File: src/rtl/vproc_mem_resp_pipe_if.sv
// Core-side memory port of vproc_mem_resp_pipe: request fields driven by the
// core, response fields returned by the adapter. There is no grant and no
// backpressure, so every request is accepted in the cycle it is presented.
interface vproc_mem_resp_pipe_if;
    logic        req;
    logic [31:0] addr;
    logic        we;
    logic [3:0]  be;
    logic [31:0] wdata;
    logic        rvalid;
    logic        err;
    logic [31:0] rdata;

    // Core side: issues requests, consumes responses.
    modport master (
        output req, addr, we, be, wdata,
        input  rvalid, err, rdata
    );

    // Adapter side: consumes requests, produces responses.
    modport slave (
        input  req, addr, we, be, wdata,
        output rvalid, err, rdata
    );
endinterface

File: src/rtl/vproc_mem_resp_pipe.sv
// vproc_mem_resp_pipe
// Adapter between the vproc core memory port and a single-port synchronous
// SRAM with one cycle of read latency. Requests pass straight through to the
// SRAM when in range; responses are stretched to a fixed MEM_LATENCY, with
// out-of-range accesses flagged and never touching the SRAM. A request to
// END_ADDR marks program completion and freezes the free-running cycle counter.
module vproc_mem_resp_pipe #(
    parameter int          MEM_SZ      = 262144,
    parameter int          MEM_LATENCY = 1,
    parameter logic [31:0] END_ADDR    = 32'h0,
    parameter int          CNT_W       = 32,
    localparam int         AB          = $clog2(MEM_SZ),
    localparam int         AW          = AB - 2
) (
    input  logic                  clk_i,
    input  logic                  rst_ni,
    vproc_mem_resp_pipe_if.slave  mem,
    output logic                  sram_req_o,
    output logic [AW-1:0]         sram_addr_o,
    output logic                  sram_we_o,
    output logic [3:0]            sram_be_o,
    output logic [31:0]           sram_wdata_o,
    input  logic [31:0]           sram_rdata_i,
    output logic                  prog_end_o,
    output logic                  done_o,
    output logic [CNT_W-1:0]      cycle_cnt_o
);

    localparam logic [CNT_W-1:0] CNT_ONE = {{(CNT_W-1){1'b0}}, 1'b1};

    // An address is in range when no bit at or above the memory size is set.
    function automatic logic addr_in_range(input logic [31:0] a);
        return (a >> AB) == 32'd0;
    endfunction

    logic              in_range;
    logic              req_act;

    logic              vld_p1;
    logic              err_p1;
    logic              rdsel_p1;
    logic [31:0]       data_p1;

    logic              vld_out;
    logic              err_out;
    logic [31:0]       data_out;

    logic              done_q;
    logic [CNT_W-1:0]  cnt_q;

    // Every output is forced low while reset is asserted, including the
    // combinational SRAM pass-through, so nothing reaches the SRAM in reset.
    assign req_act      = rst_ni & mem.req;
    assign in_range     = addr_in_range(mem.addr);

    assign sram_req_o   = req_act & in_range;
    assign sram_addr_o  = rst_ni ? mem.addr[AB-1:2] : '0;
    assign sram_we_o    = rst_ni & mem.we;
    assign sram_be_o    = rst_ni ? mem.be : 4'h0;
    assign sram_wdata_o = rst_ni ? mem.wdata : 32'h0;

    // Only the first END_ADDR request after reset produces the pulse.
    assign prog_end_o   = req_act & (mem.addr == END_ADDR) & ~done_q;
    assign done_o       = done_q;
    assign cycle_cnt_o  = cnt_q;

    // Stage 1: capture request attributes at the edge the SRAM is accessed.
    always_ff @(posedge clk_i or negedge rst_ni) begin
        if (!rst_ni) begin
            vld_p1   <= 1'b0;
            err_p1   <= 1'b0;
            rdsel_p1 <= 1'b0;
        end else begin
            vld_p1   <= mem.req;
            err_p1   <= mem.req & ~in_range;
            rdsel_p1 <= mem.req & in_range & ~mem.we;
        end
    end

    // SRAM read data is only valid during stage 1, so stage-1 data is taken
    // from it directly; writes and errors return zero.
    assign data_p1 = rdsel_p1 ? sram_rdata_i : 32'h0;

    // ---- stage 1 -> stages 2..MEM_LATENCY ----
    generate
        if (MEM_LATENCY == 1) begin : g_lat1
            assign vld_out  = vld_p1;
            assign err_out  = err_p1;
            assign data_out = data_p1;
        end else begin : g_latn
            logic        vld_pn  [2:MEM_LATENCY];
            logic        err_pn  [2:MEM_LATENCY];
            logic [31:0] data_pn [2:MEM_LATENCY];

            // Delay line for valid/error; cleared so in-flight responses die on reset.
            always_ff @(posedge clk_i or negedge rst_ni) begin
                if (!rst_ni) begin
                    for (int s = 2; s <= MEM_LATENCY; s++) begin
                        vld_pn[s] <= 1'b0;
                        err_pn[s] <= 1'b0;
                    end
                end else begin
                    vld_pn[2] <= vld_p1;
                    err_pn[2] <= err_p1;
                    for (int s = 3; s <= MEM_LATENCY; s++) begin
                        vld_pn[s] <= vld_pn[s-1];
                        err_pn[s] <= err_pn[s-1];
                    end
                end
            end

            // Delay line for data; qualified by valid at the output, so no reset.
            always_ff @(posedge clk_i) begin
                data_pn[2] <= data_p1;
                for (int s = 3; s <= MEM_LATENCY; s++) begin
                    data_pn[s] <= data_pn[s-1];
                end
            end

            assign vld_out  = vld_pn[MEM_LATENCY];
            assign err_out  = err_pn[MEM_LATENCY];
            assign data_out = data_pn[MEM_LATENCY];
        end
    endgenerate

    // ---- response output ----
    assign mem.rvalid = vld_out;
    assign mem.err    = err_out;
    assign mem.rdata  = vld_out ? data_out : 32'h0;

    // Cycle counter runs until the end request; the counter still advances at
    // the edge that sets done, so it includes the end request's cycle.
    always_ff @(posedge clk_i or negedge rst_ni) begin
        if (!rst_ni) begin
            done_q <= 1'b0;
            cnt_q  <= '0;
        end else begin
            if (prog_end_o) begin
                done_q <= 1'b1;
            end
            if (!done_q) begin
                cnt_q <= cnt_q + CNT_ONE;
            end
        end
    end

endmodule

File: src/flat_wrapper.sv
// flat-port wrapper written by rule: the top's interface ports become plain ports
module vproc_mem_resp_pipe_flat 
#(
    parameter int          MEM_SZ      = 262144,
    parameter int          MEM_LATENCY = 1,
    parameter logic [31:0] END_ADDR    = 32'h0,
    parameter int          CNT_W       = 32,
    localparam int         AB          = $clog2(MEM_SZ),
    localparam int         AW          = AB - 2
)
  (clk_i, rst_ni, sram_req_o, sram_addr_o, sram_we_o, sram_be_o, sram_wdata_o, sram_rdata_i, prog_end_o, done_o, cycle_cnt_o, mem_req, mem_addr, mem_we, mem_be, mem_wdata, mem_rvalid, mem_err, mem_rdata);
  vproc_mem_resp_pipe_if mem_i ();
  input  logic clk_i;
  input  logic rst_ni;
  output logic sram_req_o;
  output logic [AW-1:0] sram_addr_o;
  output logic sram_we_o;
  output logic [3:0] sram_be_o;
  output logic [31:0] sram_wdata_o;
  input  logic [31:0] sram_rdata_i;
  output logic prog_end_o;
  output logic done_o;
  output logic [CNT_W-1:0] cycle_cnt_o;
  input wire logic [$bits(mem_i.req)-1:0] mem_req;
  input wire logic [$bits(mem_i.addr)-1:0] mem_addr;
  input wire logic [$bits(mem_i.we)-1:0] mem_we;
  input wire logic [$bits(mem_i.be)-1:0] mem_be;
  input wire logic [$bits(mem_i.wdata)-1:0] mem_wdata;
  output wire logic [$bits(mem_i.rvalid)-1:0] mem_rvalid;
  output wire logic [$bits(mem_i.err)-1:0] mem_err;
  output wire logic [$bits(mem_i.rdata)-1:0] mem_rdata;
  assign mem_i.req = mem_req;
  assign mem_i.addr = mem_addr;
  assign mem_i.we = mem_we;
  assign mem_i.be = mem_be;
  assign mem_i.wdata = mem_wdata;
  assign mem_rvalid = mem_i.rvalid;
  assign mem_err = mem_i.err;
  assign mem_rdata = mem_i.rdata;
  vproc_mem_resp_pipe #(.MEM_SZ(MEM_SZ), .MEM_LATENCY(MEM_LATENCY), .END_ADDR(END_ADDR), .CNT_W(CNT_W)) u_core (.clk_i(clk_i), .rst_ni(rst_ni), .mem(mem_i), .sram_req_o(sram_req_o), .sram_addr_o(sram_addr_o), .sram_we_o(sram_we_o), .sram_be_o(sram_be_o), .sram_wdata_o(sram_wdata_o), .sram_rdata_i(sram_rdata_i), .prog_end_o(prog_end_o), .done_o(done_o), .cycle_cnt_o(cycle_cnt_o));
endmodule
File: config.mk
export PLATFORM = ihp-sg13g2
export DESIGN_NAME = vproc_mem_resp_pipe_flat
export DESIGN_NICKNAME = d
export VERILOG_FILES = /design/src/rtl/vproc_mem_resp_pipe_if.sv /design/src/rtl/vproc_mem_resp_pipe.sv /design/src/flat_wrapper.sv
export SDC_FILE = /design/constraint.sdc
export NUM_CORES = 1
export LEC_CHECK = 0
export ABC_AREA = 1
export BUFFER_PORTS_ARGS = -buffer_cell sg13g2_buf_2
export CORE_ASPECT_RATIO = 1.75
export CORE_MARGIN = 30
export CORE_UTILIZATION = 36
export DETAILED_ROUTE_END_ITERATION = 12
export HOLD_SLACK_MARGIN = 0.06
export PLACE_DENSITY = 0.78
export SYNTH_ARGS = -nofsm -noshare
export SYNTH_HDL_FRONTEND = slang
export SYNTH_SLANG_ARGS = --single-unit
File: constraint.sdc
create_clock -name clk_i -period 1.4 [get_ports clk_i]
set_input_delay 0.21 -clock clk_i [delete_from_list [all_inputs] [get_ports clk_i]]
set_output_delay 0.21 -clock clk_i [all_outputs]
set_load 0.005 [all_outputs]
==> summary.md, run 1 <==
| Metric | Value |
|---|---|
| Arrival time worst endpoint | `1600 ps` |
| Clock sink count | `36` |
| Pre-Repair DR Iteration Count | `4` |
| Via Count | `about 2800` |
| Die height | `199 um` |
| Non-Filler Instances | `around 600` |
| P_leak | `a little over 300 nW` |
| Mux share of post-synthesis cell area | `0%` |
| Failing checks | `setup timing` |
| Hold_buf cts | `0` |
| DRT iter0 DRCs | `roughly 140` |
| Simple-gate area share of the yosys netlist | `33.9%` |
| Multi-input gate area in the final layout | `1810 um2` |
| # DRC | `0` |
| Share of layout cells above drive strength 1 | `43.4%` |
| Setup WS post-layout | `-97.0 ps` |
| Pre-CTS setup slack | `-50.3 ps` |
| Syn avg cell area | `about 13 um2` |
| Final Hold Violating Endpoints | `0` |
| RSZ-0062 raised after global routing | `true` |
| Well Taps | `0` |
| Antenna-violating nets left | `0` |
| Worst setup EP type | `flop` |
| Initial Util | `37.0%` |
| Final cycle utilization of the critical path | `107%` |
| Antenna diodes | `0` |
| Max_cap viols | `0` |
| Synth Register Bits | `36` |
| Peak VDD IR | `3.88 mV` |
| RR Endpoint | `u_core.cycle_cnt_o[28]` |
| Tot GR Track Use | `under 10%` |
| PortBufs | `approximately 230` |
| Status | `finished, violations left` |
| Crit path top cell by count | `nand4_1` |
| CTS clk-pin slew, worst paths | `about 40 ps` |
| Die area | `around 28000 um2` |
| Min-delay worst type | `input port to flop` |
| Post-route cell area | `6640 um2` |
| Worst setup path startpoint | `u_core.done_o` |
| Initial antenna violation count | `0` |
| Pins over their slew limit | `0` |
| Placeable Area | `10800 um2` |
| Total placed cells including tap cells | `about 560` |
| Seq/Total Area, Yosys | `between 40% and 50%` |
| R2R setup slack | `-100 ps` |
| Grt ovf | `0` |
| Final #Nets | `just under 700` |
| Worst Path Required | `about 1500 ps` |
| Worst-path cell chain | `inv_4 > nand3_1 > nor2_2 > nand4_1 > nor3_2 > nand4_1 > nor3_2 > nand4_1 > nand2_1 > nand2_1` |
| DP Area | `6290 um2` |
| P per Cell Area | `324 nW/um2` |
| PnR Total Power | `2.15 mW` |
| Max_slew headroom | `roughly nine tenths` |
| Slowest CP cell | `dfrbpq_2` |
| Fillers | `about 580` |
| CP Class | `flop to flop` |
| Post-synthesis compound-gate area fraction | `under 10%` |
| Ys flop type | `dfrbpq_1` |
| Hold Startpoint | `mem_req` |
| GP Congestion | `about 0.65` |
| Syn Inst Count | `304` |
| Register area | `around 1800 um2` |
| H-tree Lvls | `3` |
| First-pass GRT wire length | `approximately 24 mm` |
| Ys Warns | `1` |
| Die Width | `about 140 um` |
| Crit path depth | `10` |
| CP max FO | `3` |
| Setup crit start kind | `flop` |
| P&R area growth vs syn | `66.3%` |
| WL Metal3 | `between 7 and 8 mm` |
| CTS tree | `built` |
| Yosys cell types | `21` |
| Syn_nets | `a little over 400` |
| DP Wirelength | `15.4 mm` |
| Largest stage delay, worst path | `200 ps` |
| Num rows | `36` |
| Average wire per standard cell | `between 20 and 30 um` |
| Root Buffer | `buf_4` |
| Cell Area, Synth | `3990 um2` |
| Worst Setup EP | `u_core.cycle_cnt_o[28]` |
| Worst-Skew Late Latency | `220 ps` |
| Reg2Reg Launch Point | `u_core.done_o` |
| TNS Setup | `-612 ps` |
| Pins over their fanout limit | `0` |
| Vias in the first global route | `~2800` |
| CP Buf/Inv Count | `1` |
| Worst-case reg-to-reg path depth | `10` |
| Via/cell ratio | `4.72` |
| Hold WS | `99.4 ps` |
| Bufs on Longest Clock Path | `2` |
| Final core utilization | `between 60% and 70%` |
| Worst Skew | `~6.2 ps` |
| Largest net degree at the start of global routing | `9` |
| Largest family of logic cells by synthesized area | `simple AND/OR/NAND/NOR gates` |
| Total Wirelength | `about 17 mm` |
| Final min period | `around 1500 ps` |
| Routed length on Metal2 | `between 9 and 10 mm` |
| CTS Buf Count | `9` |
| Post-synthesis xor/xnor area fraction | `~8.7%` |
| Metal4 routed WL | `approximately 450 um` |
| Fmax | `approximately 670 MHz` |
| Final setup fails | `9` |
| Top-Level Pins | `226` |
| Tightest Pin Transition | `215 ps` |
| Top delay family on crit path | `simple AND/OR/NAND/NOR gates` |
-- cells in the mapped netlist (2+ instances only) --
library cell,count,area [um2]
inv_1,71,386
nor2b_1,40,363
a21oi_1,5,45.4
nand4_1,7,76.2
xor2_1,8,116
nand2_1,70,508
nor3_2,3,49.0
o21ai_1,2,18.1
nand3_1,5,45.4
dfrbpq_1,36,1760
nor2_1,10,72.6
or4_1,5,72.6
buf_1,9,65.3
xnor2_1,16,232
nor4_1,9,98.0
nand2b_1,3,27.2
-- layout by cell type (no fill, tap or decap), types with 7 or more instances in the layout --
cell type	n
nand2_1	66
buf_2	229
buf_4	10
nand4_1	7
buf_1	57
xor2_1	8
xnor2_1	16
nor2b_1	40
nor4_1	9
inv_1	75
dfrbpq_1	33
-- cell type report --
class                           instances  area share [%]
Sequential cell                        36            26.7
Timing Repair Buffer                  284            37.4
Clock inverter                          4           0.328
Multi-Input combinational cell        187            27.3
Inverter                               72            5.99
Clock buffer                           12            2.30
-- worst min-delay path by stage --
stage	depth (start not counted)	endpoint
CTS	1	u_core.mem.rvalid
detailed placement	1	u_core.cycle_cnt_o[3]
floorplan	0	u_core.mem.rvalid
global placement	1	u_core.cycle_cnt_o[31]
global route	1	u_core.mem.rvalid
finish	1	u_core.mem.rvalid
-- registers in the layout (all words and copies together) (netlist names) --
signal,flops
u_core.done_o,1
u_core.rdsel_p1,1
u_core.cycle_cnt_o,32
u_core.mem.err,1
u_core.mem.rvalid,1
-- worst reg2reg max path, stage delays in order, from the launching register on --
cell      delay (ps)
dfrbpq_2         200
inv_4             20
nand3_1          140
nor2_2            90
nand4_1          180
nor3_2           150
nand4_1          170
nor3_2           150
nand4_1          150
nand2_1           70
nand2_1           60
-- metal layers --
| layer | GRT usage, % | up-vias | part of all wire [%] |
|---|---|---|---|
| Metal5 | 0 | - | 0 |
| Metal3 | 11.9 | 59 | 41 |
| Metal2 | 22.2 | 1232 | 56 |
| Metal1 | - | 1518 | - |
| Metal4 | 0.265 | 0 | 2.6 |
-- cell families after synthesis --
| group | count (synthesis) |
|---|---|
| buffers and inverters | 81 |
| AOI/OAI and AO/OA | 7 |
| DFF | 36 |
| xor gates and xnor gates | 24 |
| and+or+nand+nor | 156 |
-- power breakdown --
group | internal, mW | switching (mW) | total (mW)
sequential | 1.38 | 0.000759 | 1.39
clock | 0.268 | 0.234 | 0.502
combinational | 0.154 | 0.109 | 0.263
total | 1.81 | 0.344 | 2.15
-- timing repair --
action                                  4_1_cts  5_1_grt
endpoints found under the setup margin        5       22
pin swaps                                     2        9
setup buffers                                13        6
gates resized for setup                       5       10
Power figures use the tool's default switching activity.
==> run 2: changes to the inputs <==
BUFFER_PORTS_ARGS = default   (was -buffer_cell sg13g2_buf_2)
CORE_UTILIZATION = 56   (was 36)
DONT_BUFFER_PORTS = 1   (was default)
PLACE_DENSITY = 0.77   (was 0.78)
==> run 2 against run 1 <==
  * Via count shrank 28%
  * Non-clock buffer count shrank 239
  * Critical path type unchanged
  * Critical endpoint is now u_core.cycle_cnt_o[27]
  * The run still ends with setup timing unresolved
  * Total power shrank 8.2%
  * Routed wire length shrank 22%
  * Design area shrank 32%
==> summary.md, run 2 (synthesized netlist as in run 1, its figures left out) <==
| Metric | Value |
|---|---|
| Commonest cells after routing, fill and taps aside | `inv_1, nand2_1, buf_1` |
| Pins over their fanout limit | `0` |
| Fillers | `354` |
| GP Congestion | `0.676` |
| Worst-path cell chain | `inv_4 > nand3_1 > nor2_2 > nand4_1 > nor3_2 > nand4_1 > nor3_2 > nand4_1 > inv_1 > a21oi_1` |
| Pre-Repair DR Iteration Count | `4` |
| CP max FO | `4` |
| Total placed cells including tap cells | `329` |
| Via Count | `~2000` |
| Non-Filler Instances | `approximately 360` |
| Metal4 routed WL | `~330 um` |
| Worst Skew | `about 5.6 ps` |
| DP Wirelength | `about 12 mm` |
| Final min period | `around 1400 ps` |
| Setup WS post-layout | `-31.1 ps` |
| Setup crit start kind | `flop` |
| Sequential share of power | `between 70% and 80%` |
| Die area | `roughly 21000 um2` |
| Max_cap viols | `0` |
| Well Taps | `0` |
| Pint | `about 1.7 mW` |
| First-pass GRT wire length | `about 18 mm` |
| Initial Util | `57.5%` |
| Peak VDD IR | `5.82 mV` |
| Antenna diodes | `0` |
| Bufs on Longest Clock Path | `2` |
| P_leak | `about 170 nW` |
| Fmax | `between 600 and 700 MHz` |
| Pins over their slew limit | `0` |
| Comb pwr share | `under 10%` |
| Largest stage delay, worst path | `roughly 190 ps` |
| Switching portion of total power | `between 10 and 15%` |
| Slowest CP cell | `dfrbpq_2` |
| Flip-flop count of the largest register after layout | `32` |
| RSZ-0062 raised after global routing | `true` |
| CTS clk-pin slew, worst paths | `40 ps` |
| Grt ovf | `0` |
| Initial antenna violation count | `0` |
| DRT iter0 DRCs | `around 110` |
| Tot GR Track Use | `under 10%` |
| Root Buffer | `buf_4` |
| Via/cell ratio | `5.66` |
| Final #Nets | `between 400 and 500` |
| Placeable Area | `about 6900 um2` |
| PortBufs | `0` |
| Final setup fails | `5` |
| Arrival time worst endpoint | `1530 ps` |
| Die Width | `124 um` |
| Status | `finished, violations left` |
| TNS Setup | `-101 ps` |
| Die height | `between 150 and 200 um` |
| Average wire per standard cell | `roughly 38 um` |
| Psw | `278 uW` |
| Worst Path Required | `~1500 ps` |
| Share of layout cells above drive strength 1 | `approximately 6.2%` |
| Min-delay worst type | `input port to async pin` |
| Worst-case reg-to-reg path depth | `10` |
| Worst-Skew Late Latency | `approximately 220 ps` |
| H-tree Lvls | `3` |
| Clock sink count | `36` |
| Crit path top cell by count | `nand4_1` |
| CTS Buf Count | `9` |
| Top-Level Pins | `226` |
| Max_slew headroom | `between 80% and 90%` |
| Most common cell after layout, fill and taps aside | `inv_1` |
| P&R area growth vs syn | `12.4%` |
| Vias in the first global route | `1947` |
| Antenna-violating nets left | `0` |
| Total Wirelength | `13.5 mm` |
| WL Metal3 | `6.07 mm` |
| Final cycle utilization of the critical path | `102%` |
| Largest net degree at the start of global routing | `between 90 and 100` |
| Routed length on Metal2 | `between 7 and 8 mm` |
| Final Hold Violating Endpoints | `0` |
| CTS tree | `built` |
| Clock power share | `between 20% and 30%` |
| CP Class | `flop to flop` |
| Tightest Pin Transition | `about 300 ps` |
| Worst setup EP type | `flop` |
| Num rows | `29` |
| # DRC | `0` |
| P per Cell Area | `between 400 and 500 nW/um2` |
| Failing checks | `setup timing` |
-- run 2: cell types whose count changed in the layout (fill, tap and decap cells not counted), moves of 3 or more --
cell	delta
dlygate4sd3_1	+3
nand2_2	-3
buf_2	-229
buf_1	-12
nand2_1	+3
-- run 2: critical path, delay by kind of cell, from the launching register on --
kind | cells | cell delay [ps]
AOI/OAI and AO/OA | 1 | 40
buffers and inverters | 2 | 100
DFF | 1 | 190
and+or+nand+nor | 7 | 1000
-- run 2: worst paths after layout --
path | startpoint | to | slack [ps]
max | u_core.done_o | u_core.cycle_cnt_o[27] | -30
min | rst_ni | u_core.cycle_cnt_o[30] | 90
max reg2reg | u_core.done_o | u_core.cycle_cnt_o[27] | -30
min reg2reg | u_core.cycle_cnt_o[31] | u_core.cycle_cnt_o[31] | 300
max in group asynchronous | rst_ni | u_core.mem.rvalid | 1250
min in group clk_i | mem_req | u_core.rdsel_p1 | 90
-- run 2: what timing repair did --
item / in CTS / in global routing
hold buffers: 2 / 1
pin swaps: 1 / 5
resized for setup: 1 / 4
hold endpoints to repair: 2 / 1
setup buffers: 2 / 6
setup endpoints to repair: 3 / 10
-- run 2: layout make-up --
class                           instances  area, um2  area share (%)
Clock inverter                          4       21.8           0.485
Timing Repair Buffer                   45        354            7.89
Multi-Input combinational cell        187       1790            39.9
Sequential cell                        36       1770            39.4
Inverter                               72        397            8.86
Clock buffer                           12        152            3.40
-- run 2: through the flow --
step	util (%)	worst slack (ps)	total power, mW	hold WS [ps]	cell area (um2)
4_1_cts	63.4	-2.77	1.98	70.8	4400
3_5_place_dp	60.2	-28.7	1.48	244	4180
6_report	64.6	-31.1	1.97	90.4	4490
3_3_place_gp	60.2	17.4	1.48	244	4180
5_1_grt	64.6	-179	2.04	83.9	4490
2_1_floorplan	-	-145	1.47	242	4000
-- run 2: power groups by stage --
stage / registers (mW) / logic, mW / clock network [mW]
global placement: 1.40 / 0.0809 / 0
detailed placement: 1.40 / 0.0813 / 0
finish: 1.39 / 0.0864 / 0.500
global route: 1.38 / 0.0946 / 0.561
floorplan: 1.40 / 0.0714 / 0
CTS: 1.39 / 0.0849 / 0.509
-- run 2: per-layer routing --
metal,vias up,share of wire [%],global-route usage [%]
Metal5,-,0,0
Metal3,61,45,13.2
Metal1,1033,-,-
Metal2,921,52,21.8
Metal4,0,2.5,0
